`src/rtl/mem_stage.sv`:
```
// ---------------------------------------------------------------------------
// mem_stage
//
// Memory-access stage of a five-stage MIPS pipeline, sitting between execute
// and writeback. One instruction is accepted at a time. Loads and stores are
// issued on a simple data bus: a request is raised and held until the bus
// reports data_ok.
//
// Handshake (execute -> mem): an instruction transfers on a rising edge where
// ex_valid & mem_ready are both high. mem_ready depends only on stage state
// and reset, never on ex_valid. Bus side: dreq_valid stays high with
// addr/strobe/data frozen until dresp_data_ok is seen high at a rising edge;
// that edge completes the request. Writeback never stalls, so wb_* is a plain
// register and wb_valid is a one-cycle pulse per retired instruction.
//
// Ports
//   clk, reset           clock; synchronous active-low reset
//   ex_valid/mem_ready   execute -> mem handshake
//   ex_*                 instruction fields from execute
//   dreq_*               data bus request (valid, addr, strobe, data)
//   dresp_data_ok/data   data bus completion and raw load word
//   wb_*                 registered bundle for writeback, incl. wb_misalign
//   dbg_state            current FSM state (0 = IDLE, 1 = BUSY)
// ---------------------------------------------------------------------------
module mem_stage (
  input  logic        clk,
  input  logic        reset,

  input  logic        ex_valid,
  output logic        mem_ready,
  input  logic [31:0] ex_alu_result,
  input  logic [31:0] ex_store_data,
  input  logic        ex_mem_read,
  input  logic        ex_mem_write,
  input  logic [1:0]  ex_mem_size,
  input  logic        ex_mem_unsigned,
  input  logic        ex_mem_to_reg,
  input  logic        ex_reg_write,
  input  logic [4:0]  ex_regfile_wa,

  output logic        dreq_valid,
  output logic [31:0] dreq_addr,
  output logic [3:0]  dreq_strobe,
  output logic [31:0] dreq_data,
  input  logic        dresp_data_ok,
  input  logic [31:0] dresp_data,

  output logic        wb_valid,
  output logic [31:0] wb_alu_result,
  output logic [31:0] wb_read_data,
  output logic        wb_mem_to_reg,
  output logic        wb_reg_write,
  output logic [4:0]  wb_regfile_wa,
  output logic        wb_misalign,

  output logic [0:0]  dbg_state
);

  typedef enum logic [0:0] {
    IDLE = 1'b0,
    BUSY = 1'b1
  } state_t;

  localparam logic [1:0] SIZE_BYTE = 2'b00;
  localparam logic [1:0] SIZE_HALF = 2'b01;

  state_t state_q;
  state_t state_d;

  // Fields latched at acceptance of a memory op, used while BUSY.
  logic [31:0] addr_q;
  logic [1:0]  size_q;
  logic        unsigned_q;
  logic        store_q;
  logic        mem_to_reg_q;
  logic        reg_write_q;
  logic [4:0]  wa_q;

  // Request-side registers.
  logic [31:0] dreq_addr_q;
  logic [3:0]  dreq_strobe_q;
  logic [31:0] dreq_data_q;

  // Writeback registers.
  logic        wb_valid_q;
  logic [31:0] wb_alu_result_q;
  logic [31:0] wb_read_data_q;
  logic        wb_mem_to_reg_q;
  logic        wb_reg_write_q;
  logic [4:0]  wb_regfile_wa_q;
  logic        wb_misalign_q;

  // Decode of the incoming instruction.
  logic        in_is_mem;
  logic        in_is_store;
  logic        in_misalign;
  logic        accept;
  logic [3:0]  in_strobe;
  logic [31:0] in_lane_data;

  // FSM control strobes.
  logic        capture;
  logic        retire_direct;
  logic        retire_mem;

  // Load extraction.
  logic [7:0]  load_byte;
  logic [15:0] load_half;
  logic [31:0] load_ext;

  // ---------------------------------------------------------------------
  // Input decode
  // ---------------------------------------------------------------------
  assign mem_ready   = reset & (state_q == IDLE);
  assign accept      = ex_valid & mem_ready;
  assign in_is_mem   = ex_mem_read | ex_mem_write;
  // When both read and write are set the op is a store.
  assign in_is_store = ex_mem_write;

  // Size 11 is treated like a word, so size[1] alone selects word checks.
  always_comb begin
    in_misalign = 1'b0;
    if (in_is_mem) begin
      if (ex_mem_size == SIZE_HALF) begin
        in_misalign = ex_alu_result[0];
      end else if (ex_mem_size[1]) begin
        in_misalign = (ex_alu_result[1:0] != 2'b00);
      end
    end
  end

  // Store lane placement. The data is replicated across lanes so the
  // strobe alone picks which bytes memory takes.
  always_comb begin
    in_strobe    = 4'b0000;
    in_lane_data = ex_store_data;
    if (ex_mem_size == SIZE_BYTE) begin
      in_lane_data = {4{ex_store_data[7:0]}};
      in_strobe    = 4'b0001 << ex_alu_result[1:0];
    end else if (ex_mem_size == SIZE_HALF) begin
      in_lane_data = {2{ex_store_data[15:0]}};
      in_strobe    = 4'b0011 << ex_alu_result[1:0];
    end else begin
      in_lane_data = ex_store_data;
      in_strobe    = 4'b1111;
    end
  end

  // ---------------------------------------------------------------------
  // FSM: next state and control strobes
  // ---------------------------------------------------------------------
  always_comb begin
    state_d       = state_q;
    capture       = 1'b0;
    retire_direct = 1'b0;
    retire_mem    = 1'b0;
    case (state_q)
      IDLE: begin
        if (accept) begin
          if (in_is_mem && !in_misalign) begin
            capture = 1'b1;
            state_d = BUSY;
          end else begin
            // Non-memory and misaligned ops retire on the next edge
            // without touching the bus.
            retire_direct = 1'b1;
          end
        end
      end
      BUSY: begin
        if (dresp_data_ok) begin
          retire_mem = 1'b1;
          state_d    = IDLE;
        end
      end
      default: state_d = IDLE;
    endcase
  end

  always_ff @(posedge clk) begin
    if (!reset) begin
      state_q <= IDLE;
    end else begin
      state_q <= state_d;
    end
  end

  // ---------------------------------------------------------------------
  // Load extraction from the raw bus word, using the latched offset.
  // ---------------------------------------------------------------------
  always_comb begin
    load_byte = dresp_data[7:0];
    case (addr_q[1:0])
      2'b00: load_byte = dresp_data[7:0];
      2'b01: load_byte = dresp_data[15:8];
      2'b10: load_byte = dresp_data[23:16];
      2'b11: load_byte = dresp_data[31:24];
      default: load_byte = dresp_data[7:0];
    endcase
  end

  assign load_half = addr_q[1] ? dresp_data[31:16] : dresp_data[15:0];

  always_comb begin
    load_ext = dresp_data;
    if (size_q == SIZE_BYTE) begin
      load_ext = unsigned_q ? {24'h000000, load_byte}
                            : {{24{load_byte[7]}}, load_byte};
    end else if (size_q == SIZE_HALF) begin
      load_ext = unsigned_q ? {16'h0000, load_half}
                            : {{16{load_half[15]}}, load_half};
    end
  end

  // ---------------------------------------------------------------------
  // Latched instruction and bus request registers
  // ---------------------------------------------------------------------
  always_ff @(posedge clk) begin
    if (!reset) begin
      addr_q        <= 32'h0;
      size_q        <= 2'b00;
      unsigned_q    <= 1'b0;
      store_q       <= 1'b0;
      mem_to_reg_q  <= 1'b0;
      reg_write_q   <= 1'b0;
      wa_q          <= 5'd0;
      dreq_addr_q   <= 32'h0;
      dreq_strobe_q <= 4'b0000;
      dreq_data_q   <= 32'h0;
    end else if (capture) begin
      addr_q        <= ex_alu_result;
      size_q        <= ex_mem_size;
      unsigned_q    <= ex_mem_unsigned;
      store_q       <= in_is_store;
      mem_to_reg_q  <= ex_mem_to_reg;
      reg_write_q   <= ex_reg_write;
      wa_q          <= ex_regfile_wa;
      dreq_addr_q   <= ex_alu_result;
      dreq_strobe_q <= in_is_store ? in_strobe : 4'b0000;
      dreq_data_q   <= in_lane_data;
    end
  end

  // Request fields only change on capture, which happens only in IDLE, so
  // they are stable for the whole time dreq_valid is high.
  assign dreq_valid  = (state_q == BUSY);
  assign dreq_addr   = dreq_addr_q;
  assign dreq_strobe = dreq_strobe_q;
  assign dreq_data   = dreq_data_q;

  // ---------------------------------------------------------------------
  // Writeback register
  // ---------------------------------------------------------------------
  always_ff @(posedge clk) begin
    if (!reset) begin
      wb_valid_q      <= 1'b0;
      wb_misalign_q   <= 1'b0;
      wb_alu_result_q <= 32'h0;
      wb_read_data_q  <= 32'h0;
      wb_mem_to_reg_q <= 1'b0;
      wb_reg_write_q  <= 1'b0;
      wb_regfile_wa_q <= 5'd0;
    end else begin
      wb_valid_q    <= retire_direct | retire_mem;
      wb_misalign_q <= retire_direct & in_misalign;
      if (retire_direct) begin
        wb_alu_result_q <= ex_alu_result;
        wb_read_data_q  <= 32'h0;
        wb_mem_to_reg_q <= ex_mem_to_reg;
        // A misaligned access must not update the register file.
        wb_reg_write_q  <= ex_reg_write & ~in_misalign;
        wb_regfile_wa_q <= ex_regfile_wa;
      end else if (retire_mem) begin
        wb_alu_result_q <= addr_q;
        wb_read_data_q  <= store_q ? 32'h0 : load_ext;
        wb_mem_to_reg_q <= mem_to_reg_q;
        wb_reg_write_q  <= reg_write_q;
        wb_regfile_wa_q <= wa_q;
      end
    end
  end

  assign wb_valid      = wb_valid_q;
  assign wb_misalign   = wb_misalign_q;
  assign wb_alu_result = wb_alu_result_q;
  assign wb_read_data  = wb_read_data_q;
  assign wb_mem_to_reg = wb_mem_to_reg_q;
  assign wb_reg_write  = wb_reg_write_q;
  assign wb_regfile_wa = wb_regfile_wa_q;
  assign dbg_state     = state_q;

endmodule

```
`config.mk`:
```
export PLATFORM = asap7
export DESIGN_NAME = mem_stage
export DESIGN_NICKNAME = d
export VERILOG_FILES = /design/src/rtl/mem_stage.sv
export SDC_FILE = /design/constraint.sdc
export NUM_CORES = 1
export LEC_CHECK = 0
export CAP_MARGIN = 5
export CORE_MARGIN = 1
export CORE_UTILIZATION = 30
export CORNER = TC
export DETAILED_ROUTE_END_ITERATION = 12
export DONT_BUFFER_PORTS = 1
export MAX_ROUTING_LAYER = M5
export PLACE_DENSITY_LB_ADDON = 0.2
export SLEW_MARGIN = 20
export SYNTH_ARGS = -nofsm -noshare
export SYNTH_HDL_FRONTEND = slang
export SYNTH_SLANG_ARGS = --single-unit
```
`constraint.sdc`:
```
# times in ps, capacitances in fF
create_clock -name clk -period 750 [get_ports clk]
set_clock_uncertainty 5 [all_clocks]
set_input_delay 75 -clock clk [delete_from_list [all_inputs] [get_ports clk]]
set_output_delay 75 -clock clk [all_outputs]
set_load 0.5 [all_outputs]
```
# == After elaboration in Yosys (flattened, before gate mapping) ==
# Cells that the tools add are included.
# classes
eq_ne,5
n_shift,2
mux,33
n_reduce_logical,8
n_bitwise,9
# ops
operator,n
two-way mux 32 bit,9
one-hot mux 8 bit (4 select lines),1
two-way mux 1 bit,16
two-way mux 16 bit,1
two-way mux 4 bit,3
two-way mux 5 bit,2
"== test 2 x 1 -> 1 bit, second input constant",3
zero test 2 bit,3
bitwise AND 1 bit,4
"== test 2 bit, second input constant",2
nonzero test 2 bit,2
"<< shifter 1 x 2 -> 4 bit, first input constant",1
"<< shifter 2 x 2 -> 4 bit, first input constant",1
NOT 1 bit,3
OR 1 bit,2
one-hot mux 1 bit (2 select lines),1
OR reduction 2 bit,1
logical AND 1 bit,1
zero test 1 bit,1
# totals
out_inout_bits,144
wordCells,74
ff_bits,153

# == Depth between registers and ports, before layout ==
# Gate-level depths: netlist of run 1.
# depth
word_depth,10
depth_mapped,8

# == Worst setup path after synthesis of run 1 ==
# No wires, ideal clock.
# synth_path
kind,register -> register
startpoint,"register, netlist name dreq_addr[0]"
endpoint,"register wb_read_data_q[22], in the netlist wb_read_data[22]"
synth_period_minus_slack_ps,292.2
n_path_buf,2
path_slack_ps,457.8
stages_incl_launch_ff,8
arrival_time_ps,267.1
path_cell_list,DFFHQNx1 > AND2x2 > OA211x2 > OR4x1 > BUFx3 > BUFx3 > NAND2x1 > OA211x2
# synth_rtl
element,line_no,text
"end signal, assigned",275,wb_read_data_q <= store_q ? 32'h0 : load_ext;
"end, declared",87,logic [31:0] wb_read_data_q;

==> results of run 1 <==
==> timing repair <==
action,4_1_cts,5_1_grt
setup buffers,0,0
hold endpoints to repair,56,3
gates resized for setup,0,0
hold buffers,41,4
==> final cells by class <==
cell class | count | area share (%)
sequential | 153 | 36.7
tap | 142 | 3.41
inverter | 165 | 5.94
clock inverter | 5 | 0.348
multi-input combinational | 543 | 45.4
clock buffer | 26 | 4.80
timing repair buffer | 53 | 3.37
==> power groups by stage <==
stage / Combinational (mW) / Clock (mW) / Sequential [mW]
final: 0.0789 / 0.268 / 0.264
after global routing: 0.0840 / 0.278 / 0.264
after CTS: 0.0798 / 0.272 / 0.264
after detailed placement: 0.0747 / 0 / 0.272
after global placement: 0.0744 / 0 / 0.272
after floorplan: 0.0728 / 0 / 0.271
==> worst max path at each step <==
stage / from / endpoint / slack [ps]
2_1_floorplan: dreq_addr[0] / wb_read_data[22] / 458
3_3_place_gp: dreq_addr[1] / wb_read_data[28] / 279
3_5_place_dp: dreq_addr[1] / wb_read_data[27] / 276
4_1_cts: dreq_addr[1] / wb_read_data[27] / 277
5_1_grt: dreq_addr[1] / wb_read_data[23] / 253
6_report: dreq_addr[1] / wb_read_data[27] / 277
==> cells by family after synthesis <==
group / Yosys count / share of synthesized area, %
buf+inv: 242 / 11.8
compound gates: 273 / 27.7
flops: 153 / 39.4
simple gates: 270 / 21.1
==> cell usage after synthesis, types with 11 or more instances <==
cell      count  area share [%]
OR2x2        12            0.93
OA21x2       42             3.8
AOI22x1      16             2.1
AO21x1       27             2.1
INVx1       165             6.4
AND2x2       41             3.2
OR3x1        68             5.3
NOR2x1       11            0.85
AND3x1       53             4.1
DFFHQNx1    153              39
OA211x2     150              15
NAND2x1      80             6.2
AO32x1       16             1.6
BUFx2        65             4.2
==> layout by cell type (no fill, tap or decap), types with 16 or more instances in the layout <==
| master | count |
|---|---|
| INVx1 | 165 |
| AND3x1 | 53 |
| OA21x2 | 42 |
| OA211x2 | 150 |
| BUFx10 | 18 |
| OR3x1 | 68 |
| AOI22x1 | 16 |
| AO21x1 | 27 |
| AND2x2 | 41 |
| NAND2x1 | 80 |
| DFFHQNx1 | 153 |
| BUFx2 | 46 |
| AO32x1 | 16 |
==> per-layer routing <==
layer / global-route usage [%] / share of wire, % / vias to the layer above / wire, um
M7: - / 0 / - / 0
M6: - / 0 / 0 / 0
M5: 3.21 / 6.4 / 0 / 212
M4: 5.08 / 12 / 167 / 399
M3: 15.2 / 42 / 542 / 1390
M2: 19.0 / 40 / 4547 / 1330
M1: - / - / 3196 / -
==> summary.json, run 1 <==
{
  "clock_tree_root": {"value": "BUFx4"},
  "timing.hold.worst.start": {"value": "ex_alu_result[1]"},
  "placed_instance_area": {"value": 112, "unit": "sq um"},
  "core_area": {"value": 372, "unit": "sq um"},
  "fin_crit_sh": {"value": 63.1, "unit": "%"},
  "utilization": {"value": 32.7, "unit": "%"},
  "starting_density": {"value": 30.5, "unit": "%"},
  "postRouteAntennaNets": {"value": 0},
  "power.clock.fraction": {"value": 43.9, "unit": "%"},
  "synthesized_net_count": {"value": 1050},
  "run_status": {"value": "complete, no violations"},
  "async_reset_ff_share": {"value": 0, "unit": "%"},
  "critical_path.reg2reg.startpoint": {"value": "dreq_addr[1]"},
  "cp.required": {"value": 817, "unit": "ps"},
  "postSynth.topFlopCell": {"value": "DFFHQNx1"},
  "synth-warning-count": {"value": 1},
  "reg2reg_setup_slack": {"value": 277, "unit": "ps"},
  "max_slew_violation_count": {"value": 0},
  "grt_pass1_vias": {"value": 7367},
  "synth-seq-cells": {"value": 153},
  "power": {"value": 0.611, "unit": "mW"},
  "cts.sinks": {"value": 153},
  "placedCellCount": {"value": 1011},
  "dr.pass1.iters": {"value": 4},
  "global_route.overflow_total": {"value": 0},
  "slew_headroom": {"value": 29.7, "unit": "%"},
  "post-route-worst-setup-slack": {"value": 277, "unit": "ps"},
  "cp_slowest_stage_delay": {"value": 122, "unit": "ps"},
  "ff_latch_area": {"value": 44.6, "unit": "sq um"},
  "min_period": {"value": 473, "unit": "ps"},
  "p_leak": {"value": 114, "unit": "nW"},
  "comb_power_share": {"value": 12.9, "unit": "%"},
  "finalNonFillerCells": {"value": 1087},
  "worst_slew_pin_slew": {"value": 225, "unit": "ps"},
  "boundaryPins": {"value": 256},
  "nNetsFinal": {"value": 1045},
  "synthCells": {"value": 938},
  "post_synthesis_cell_type_count": {"value": 28},
  "buffer_ports.inserted": {"value": 0},
  "num_rows": {"value": 71},
  "setup.worst_path.end_class": {"value": "flip-flop"},
  "timing.critical_path.buf_inv": {"value": 1},
  "sequentialPowerShare": {"value": 43.2, "unit": "%"},
  "detail_route.wirelength": {"value": 3.34, "unit": "mm"},
  "cts.path.max_buffers": {"value": 2},
  "cts_tree": {"value": "done"},
  "replace_congestion": {"value": 0.586},
  "areaGrowthSynthToFinish": {"value": 7.41, "unit": "%"},
  "final_layout_size_suffix_gt1_share": {"value": 35.1, "unit": "%"},
  "startpoint_type": {"value": "flip-flop"},
  "max_cap_violations": {"value": 0},
  "finalSetupTns": {"value": 0, "unit": "ps"},
  "num_antenna_cells": {"value": 0},
  "cts_buffers": {"value": 17},
  "critPathSlowestCell": {"value": "INVx1"},
  "hold_endpoint": {"value": "wb_alu_result[1]"},
  "synth_area": {"value": 113, "unit": "sq um"},
  "hold_depth": {"value": 2},
  "floorplan.die.height": {"value": 21.4, "unit": "um"},
  "path_depth": {"value": 5},
  "grt_setup_unrepaired": {"value": "false"},
  "path_clk_slew": {"value": 17, "unit": "ps"},
  "r2r.worst_path.cells": {"value": 5},
  "critical-path-top-delay-family": {"value": "simple AND/OR/NAND/NOR gates"},
  "fmaxAchievable": {"value": 2110, "unit": "MHz"},
  "power.switching": {"value": 0.147, "unit": "mW"},
  "post-route-drc-count": {"value": 0},
  "dieWidth": {"value": 21.4, "unit": "um"},
  "syn_area_per_cell": {"value": 0.121, "unit": "sq um"},
  "hold_path_class": {"value": "input port to flip-flop"},
  "grt_first_pass_wirelength": {"value": 4.76, "unit": "mm"},
  "htree_num_levels": {"value": 4},
  "report.final.setup_viol": {"value": 0},
  "multi_input_comb_area": {"value": 55.3, "unit": "sq um"},
  "postLayoutCellArea": {"value": 122, "unit": "sq um"},
  "routed_via_density": {"value": 7.78},
  "switching_share": {"value": 24.1, "unit": "%"},
  "wl_per_cell": {"value": 3.07, "unit": "um"},
  "power_per_cell_area": {"value": 5030, "unit": "mW/mm^2"},
  "drtIter0Drc": {"value": 215},
  "dp_hpwl": {"value": 2.25, "unit": "mm"},
  "destination_of_the_worst_register_to_register_timing_path": {"value": "wb_read_data[27]"},
  "critical_path_class": {"value": "flip-flop to flip-flop"},
  "pre_cts_slack": {"value": 276, "unit": "ps"},
  "fp.dieArea": {"value": 459, "unit": "sq um"},
  "routed-via-count": {"value": 8452},
  "ir_drop": {"value": 1530, "unit": "uV"},
  "worst_skew_pair.late_latency": {"value": 86, "unit": "ps"},
  "worst_path_cell_chain": {"value": "INVx1, AOI211x1, OR4x1, NAND2x1, OA211x2"},
  "worst_hold_slack": {"value": 8.59, "unit": "ps"},
  "data_arrival_time_of_the_worst_path": {"value": 540, "unit": "ps"},
  "grt.total_usage": {"value": 11.2, "unit": "%"},
  "critPathMaxFanout": {"value": 21},
  "pint": {"value": 0.463, "unit": "mW"},
  "grt_start_max_net_pins": {"value": 111},
  "share_of_the_yosys_chip_area_belonging_to_registers": {"value": 39.4, "unit": "%"},
  "timing_hold_violations_final": {"value": 0},
  "fillCellCount": {"value": 1736}
}
Power figures use the tool's default switching activity.
==> run 2: changes to the inputs <==
Settings changed: ABC_AREA set to 1.
Clock period 750 ps to 470 ps, I/O delays scaled along.
==> run 2 against run 1 <==
Compared with the run above: hold slack worse by 0.54 ps; die area rose by 15%; sequential cell count unchanged; cell area increased by 38%; register-to-register slack worse by 210 ps; synthesized cell count is 18% higher; via count rose by 26%; maximum frequency increased by 17%; setup slack worse by 210 ps; wire length increased by 12%.
==> summary.json, run 2 <==
{
  "run_status": {"value": "complete, no violations"},
  "share_of_the_yosys_chip_area_belonging_to_registers": {"value": 33.7, "unit": "%"},
  "final_layout_size_suffix_gt1_share": {"value": 33.8, "unit": "%"},
  "max_slew_violation_count": {"value": 0},
  "synth.largest_area_cell": {"value": "DFFHQNx1"},
  "cts.path.max_buffers": {"value": 2},
  "postRouteAntennaNets": {"value": 0},
  "floorplan.die.height": {"value": 23.0, "unit": "um"},
  "worst_path_cell_chain": {"value": "INVx1, NAND2x2, NOR2x1, NAND2x1, AOI21x1, BUFx2, OAI21x1, BUFx2, AOI21x1, BUFx2"},
  "dieWidth": {"value": 23.0, "unit": "um"},
  "post_synthesis_cell_type_count": {"value": 22},
  "clock_tree_root": {"value": "BUFx4"},
  "postSynth.topFlopCell": {"value": "DFFHQNx1"},
  "yosys.cell_count.top_type": {"value": "INVx1"},
  "commonest_cells_after_routing_fill_and_taps_aside": {"value": "409 x BUFx2, 195 x INVx1, 176 x AOI21x1"},
  "commonest_non_fill_non_tap_cell_in_the_layout": {"value": "BUFx2"},
  "cp.required": {"value": 549, "unit": "ps"},
  "finalNonFillerCells": {"value": 1639},
  "post-cts-setup-buffer-count": {"value": 0},
  "fmaxAchievable": {"value": 2470, "unit": "MHz"},
  "r2r.worst_path.cells": {"value": 10},
  "cts_tree": {"value": "done"},
  "utilization": {"value": 38.6, "unit": "%"},
  "ir_drop": {"value": 2780, "unit": "uV"},
  "htree_num_levels": {"value": 4},
  "cts_hold_repair.buffers": {"value": 248},
  "grt_start_max_net_pins": {"value": 64},
  "post-route-drc-count": {"value": 0},
  "crit_end": {"value": "wb_read_data[6]"},
  "synthTopCellsByArea": {"value": "DFFHQNx1 34%, AOI21x1 16%, OAI21x1 12%"},
  "fp.dieArea": {"value": 529, "unit": "sq um"},
  "startpoint_type": {"value": "flip-flop"},
  "core_area": {"value": 436, "unit": "sq um"},
  "buffer_ports.inserted": {"value": 0},
  "report.final.setup_viol": {"value": 0},
  "synth_area": {"value": 132, "unit": "sq um"},
  "fillCellCount": {"value": 2216},
  "boundaryPins": {"value": 256},
  "synth-warning-count": {"value": 1},
  "routed_via_density": {"value": 6.51},
  "cts.sinks": {"value": 153},
  "dr.pass1.iters": {"value": 4},
  "setup.worst_path.end_class": {"value": "flip-flop"},
  "multi_input_comb_area": {"value": 71.7, "unit": "sq um"},
  "critPathSlowestCell": {"value": "NOR2x1"},
  "path_clk_slew": {"value": 16, "unit": "ps"},
  "ff_latch_area": {"value": 44.6, "unit": "sq um"},
  "syn_area_per_cell": {"value": 0.120, "unit": "sq um"},
  "replace_congestion": {"value": 0.571},
  "setup_crit_start": {"value": "size_q[0]"},
  "synthesized_net_count": {"value": 1217},
  "num_rows": {"value": 77},
  "power_per_cell_area": {"value": 6200, "unit": "mW/mm^2"},
  "reg2reg_setup_slack": {"value": 66, "unit": "ps"},
  "worst_slew_pin_slew": {"value": 200, "unit": "ps"},
  "drtIter0Drc": {"value": 137},
  "wl_per_cell": {"value": 2.29, "unit": "um"},
  "grt_first_pass_wirelength": {"value": 5.40, "unit": "mm"},
  "grt.total_usage": {"value": 11.0, "unit": "%"},
  "synthCells": {"value": 1105},
  "critPathMaxFanout": {"value": 16},
  "power": {"value": 1.04, "unit": "mW"},
  "p_leak": {"value": 151, "unit": "nW"},
  "hold_path_class": {"value": "input port to flip-flop"},
  "critical_path_class": {"value": "flip-flop to flip-flop"},
  "crit_top_cell": {"value": "BUFx2"},
  "fin_crit_sh": {"value": 86.0, "unit": "%"},
  "yosysTopAreaCellShare": {"value": 33.7, "unit": "%"},
  "areaGrowthSynthToFinish": {"value": 27.1, "unit": "%"},
  "data_arrival_time_of_the_worst_path": {"value": 484, "unit": "ps"},
  "cp_slowest_stage_delay": {"value": 94, "unit": "ps"},
  "placed_instance_area": {"value": 132, "unit": "sq um"},
  "destination_of_the_worst_register_to_register_timing_path": {"value": "wb_read_data[6]"},
  "grt_setup_unrepaired": {"value": "false"},
  "synth-seq-cells": {"value": 153},
  "postLayoutCellArea": {"value": 168, "unit": "sq um"},
  "nNetsFinal": {"value": 1585},
  "detail_route.wirelength": {"value": 3.75, "unit": "mm"},
  "starting_density": {"value": 30.4, "unit": "%"},
  "finalSetupTns": {"value": 0, "unit": "ps"},
  "slew_headroom": {"value": 37.5, "unit": "%"},
  "max_cap_violations": {"value": 0},
  "cts_buffers": {"value": 17},
  "placedCellCount": {"value": 1199},
  "async_reset_ff_share": {"value": 0, "unit": "%"},
  "dp_hpwl": {"value": 2.42, "unit": "mm"},
  "routed-via-count": {"value": 10700},
  "critical_path.reg2reg.startpoint": {"value": "size_q[0]"},
  "worst_skew_pair.late_latency": {"value": 90, "unit": "ps"},
  "timing_hold_violations_final": {"value": 0},
  "min_period": {"value": 404, "unit": "ps"},
  "synth_common_cells": {"value": "196 x INVx1, 176 x AOI21x1, 153 x DFFHQNx1"},
  "num_antenna_cells": {"value": 0},
  "grt_pass1_vias": {"value": 9377},
  "global_route.overflow_total": {"value": 0}
}
run 2: cell count changes after synthesis, sizes merged, moves of 16 or more:
cell | previous run | this run
AND2 | 41 | 19
AND3 | 54 | 10
AO21 | 28 | 62
AO32 | 16 | 0
AOI21 | 1 | 176
INV | 165 | 201
NOR2 | 11 | 106
NOR3 | 1 | 38
OA21 | 42 | 11
OA211 | 150 | 0
OAI21 | 1 | 141
OR3 | 68 | 1
run 2: layer usage:
| metal | GRT usage, % | share of wire, % | wire [um] | vias to the layer above |
|---|---|---|---|---|
| M1 | - | - | - | 4245 |
| M2 | 17.9 | 39 | 1470 | 5712 |
| M3 | 15.8 | 46 | 1740 | 535 |
| M4 | 4.38 | 8.9 | 335 | 179 |
| M5 | 3.61 | 5.4 | 201 | 0 |
| M6 | - | 0 | 0 | 0 |
| M7 | - | 0 | 0 | - |
run 2: area by class of cell:
type                       instances  share of cell area [%]
clock buffer                      26                    3.24
multi-input combinational        668                    42.6
inverter                         201                    5.30
timing repair buffer             432                    19.4
tap                              154                    2.67
sequential                       153                    26.5
clock inverter                     5                   0.277
run 2: logic make-up after synthesis:
kind of cell	after synthesis	synth area share, %
AO/OA/AOI/OAI	404	34.4
buffers and inverters	284	12.1
flip-flops	153	33.7
AND/OR/NAND/NOR	264	19.7
run 2: how the worst min path moves through the flow:
stage	from	to	cells after the start
4_1_cts	dresp_data[4]	wb_read_data[4]	4
2_1_floorplan	ex_alu_result[10]	dreq_addr[10]	2
6_report	ex_mem_read	wb_reg_write	5
3_3_place_gp	ex_alu_result[3]	dreq_addr[3]	2
3_5_place_dp	ex_alu_result[2]	dreq_addr[2]	2
5_1_grt	ex_store_data[9]	dreq_data[9]	5
run 2: worst max-delay path: cells and delay by family, from the launching register on:
family / cells / cell delay (ps)
buffers and inverters: 4 / 104
DFF: 1 / 66
AOI/OAI and AO/OA: 3 / 35
and+or+nand+nor: 3 / 181
run 2: per-stage QoR:
step	setup WS [ps]	hold slack [ps]
after floorplan	205	46.7
final	65.9	8.05
after global placement	131	47.0
after detailed placement	130	47.3
after global routing	51.9	0.727
after CTS	114	-34.0
run 2: power breakdown:
group          internal [mW]  leakage (nW)  switching (mW)
registers              0.412          33.9         0.00738
logic                 0.0877           108           0.124
clock network          0.247          8.77           0.165
total                  0.747           151           0.297
==> run 3: changes to the inputs <==
Settings changed: CORE_MARGIN 1 to 3.
Clock period 470 ps to 410 ps, I/O delays scaled along.
==> run 3 against run 2 <==
Compared with the run above: total power rose by 16%; combinational power up 20%; non-clock buffer count increased by 57; sequential power increased by 15%; sequential share of layout area down 0.59 points; hold slack got worse by 0.79 ps; critical path depth decreased by 1; setup slack worse by 22 ps; global-route usage fell by 2.2 points; final cell count rose by 3.4%; via count is 3.9% higher.
==> summary.json, run 3 (synthesis gave the netlist of run 2 again) <==
{
  "run_status": {"value": "complete, no violations"},
  "commonest_cells_after_routing_fill_and_taps_aside": {"value": "470 x BUFx2, 195 x INVx1, 176 x AOI21x1"},
  "drtIter0Drc": {"value": 172},
  "worst_skew_pair.late_latency": {"value": 90, "unit": "ps"},
  "power.clock.fraction": {"value": 39.2, "unit": "%"},
  "switching_share": {"value": 28.7, "unit": "%"},
  "nNetsFinal": {"value": 1642},
  "cts_buffers": {"value": 17},
  "path_clk_slew": {"value": 16, "unit": "ps"},
  "routed-via-count": {"value": 11100},
  "postRouteAntennaNets": {"value": 0},
  "post-cts-setup-buffer-count": {"value": 0},
  "critPathSlowestCell": {"value": "DFFHQNx1"},
  "cts_hold_repair.buffers": {"value": 246},
  "core_area": {"value": 430, "unit": "sq um"},
  "finalSetupTns": {"value": 0, "unit": "ps"},
  "worst_slew_pin_slew": {"value": 201, "unit": "ps"},
  "max_cap_violations": {"value": 0},
  "fmaxAchievable": {"value": 2730, "unit": "MHz"},
  "fp.dieArea": {"value": 729, "unit": "sq um"},
  "setup.worst_path.end_class": {"value": "flip-flop"},
  "multi_input_comb_area": {"value": 71.7, "unit": "sq um"},
  "buffer_ports.inserted": {"value": 0},
  "dr.pass1.iters": {"value": 4},
  "clock_tree_root": {"value": "BUFx4"},
  "ff_latch_area": {"value": 44.6, "unit": "sq um"},
  "commonest_non_fill_non_tap_cell_in_the_layout": {"value": "BUFx2"},
  "htree_num_levels": {"value": 4},
  "power": {"value": 1.21, "unit": "mW"},
  "fillCellCount": {"value": 2232},
  "detail_route.wirelength": {"value": 4.38, "unit": "mm"},
  "timing_hold_violations_final": {"value": 0},
  "fin_crit_sh": {"value": 89.4, "unit": "%"},
  "wl_per_cell": {"value": 2.59, "unit": "um"},
  "routed_via_density": {"value": 6.54},
  "worst_path_cell_chain": {"value": "AND2x2, AOI21x1, OAI21x1, NOR2x1, BUFx3, OAI21x1, BUFx2, AOI21x1, BUFx2"},
  "max_slew_violation_count": {"value": 0},
  "dp_hpwl": {"value": 2.98, "unit": "mm"},
  "global_route.overflow_total": {"value": 0},
  "power_per_cell_area": {"value": 7010, "unit": "mW/mm^2"},
  "num_rows": {"value": 76},
  "p_leak": {"value": 156, "unit": "nW"},
  "boundaryPins": {"value": 256},
  "cts_tree": {"value": "done"},
  "min_period": {"value": 367, "unit": "ps"},
  "ir_drop": {"value": 4550, "unit": "uV"},
  "data_arrival_time_of_the_worst_path": {"value": 439, "unit": "ps"},
  "starting_density": {"value": 30.8, "unit": "%"},
  "grt.total_usage": {"value": 8.85, "unit": "%"},
  "dieWidth": {"value": 27.0, "unit": "um"},
  "postLayoutCellArea": {"value": 172, "unit": "sq um"},
  "areaGrowthSynthToFinish": {"value": 30.0, "unit": "%"},
  "power.switching": {"value": 0.347, "unit": "mW"},
  "grt_setup_unrepaired": {"value": "false"},
  "cp_slowest_stage_delay": {"value": 76, "unit": "ps"},
  "report.final.setup_viol": {"value": 0},
  "post-route-drc-count": {"value": 0},
  "slew_headroom": {"value": 37.2, "unit": "%"},
  "critical_path_class": {"value": "flip-flop to flip-flop"},
  "cts-resized-gates": {"value": 0},
  "startpoint_type": {"value": "flip-flop"},
  "cts.path.max_buffers": {"value": 2},
  "cts.sinks": {"value": 153},
  "final_layout_size_suffix_gt1_share": {"value": 36.3, "unit": "%"},
  "floorplan.die.height": {"value": 27.0, "unit": "um"},
  "grt_start_max_net_pins": {"value": 84},
  "critPathMaxFanout": {"value": 20},
  "grt_pass1_vias": {"value": 9275},
  "num_antenna_cells": {"value": 0},
  "placed_instance_area": {"value": 132, "unit": "sq um"},
  "hold_path_class": {"value": "input port to flip-flop"},
  "grt_first_pass_wirelength": {"value": 5.94, "unit": "mm"},
  "sequentialPowerShare": {"value": 39.8, "unit": "%"},
  "replace_congestion": {"value": 0.576},
  "pint": {"value": 0.860, "unit": "mW"},
  "cp.required": {"value": 483, "unit": "ps"},
  "comb_power_share": {"value": 21.0, "unit": "%"}
}
[run 3: path summary, 6_finish.rpt]
check | to | slack, ps | depth (start not counted) | startpoint
worst max-delay path | wb_read_data[14] | 43 | 9 | dreq_addr[0]
worst min register to register | store_q | 60 | 3 | store_q
worst min-delay path | wb_read_data[8] | 7 | 6 | dresp_data[24]
worst max register to register | wb_read_data[14] | 43 | 9 | dreq_addr[0]
[run 3: through the flow]
| step | std cells | utilization (%) | hold WS, ps | worst slack [ps] |
|---|---|---|---|---|
| global route | 1695 | 40.0 | 0.0577 | 35.1 |
| floorplan | 1105 | - | 40.7 | 145 |
| detailed placement | 1195 | 30.7 | 41.5 | 87.1 |
| CTS | 1473 | 36.2 | -51.9 | 78.7 |
| global placement | 1195 | 30.7 | 41.1 | 85.3 |
| finish | 1695 | 40.0 | 7.25 | 43.4 |
[run 3: layout make-up]
| class | instances | area share, % |
|---|---|---|
| Clock buffer | 26 | 3.15 |
| Clock inverter | 6 | 0.297 |
| Inverter | 201 | 5.18 |
| Multi-Input combinational cell | 668 | 41.7 |
| Sequential cell | 153 | 25.9 |
| Tap cell | 152 | 2.58 |
| Timing Repair Buffer | 489 | 21.2 |
[run 3: layer usage]
metal	GRT usage, %	wire length [um]
M5	3.33	315
M3	12.4	1920
M7	-	0
M4	4.16	472
M6	-	0
M2	13.7	1680
[run 3: power by group through the flow]
stage / sequential, mW / clock [mW] / combinational, mW
3_3_place_gp: 0.496 / 0 / 0.167
2_1_floorplan: 0.494 / 0 / 0.160
5_1_grt: 0.480 / 0.499 / 0.269
3_5_place_dp: 0.496 / 0 / 0.168
4_1_cts: 0.480 / 0.483 / 0.211
6_report: 0.481 / 0.473 / 0.254
[run 3: critical path: cells and delay by family (launching register included)]
kind / cells / cell delay [ps]
AOI/OAI and AO/OA: 4 / 71
buffers and inverters: 3 / 99
and+or+nand+nor: 2 / 83
DFF: 1 / 76
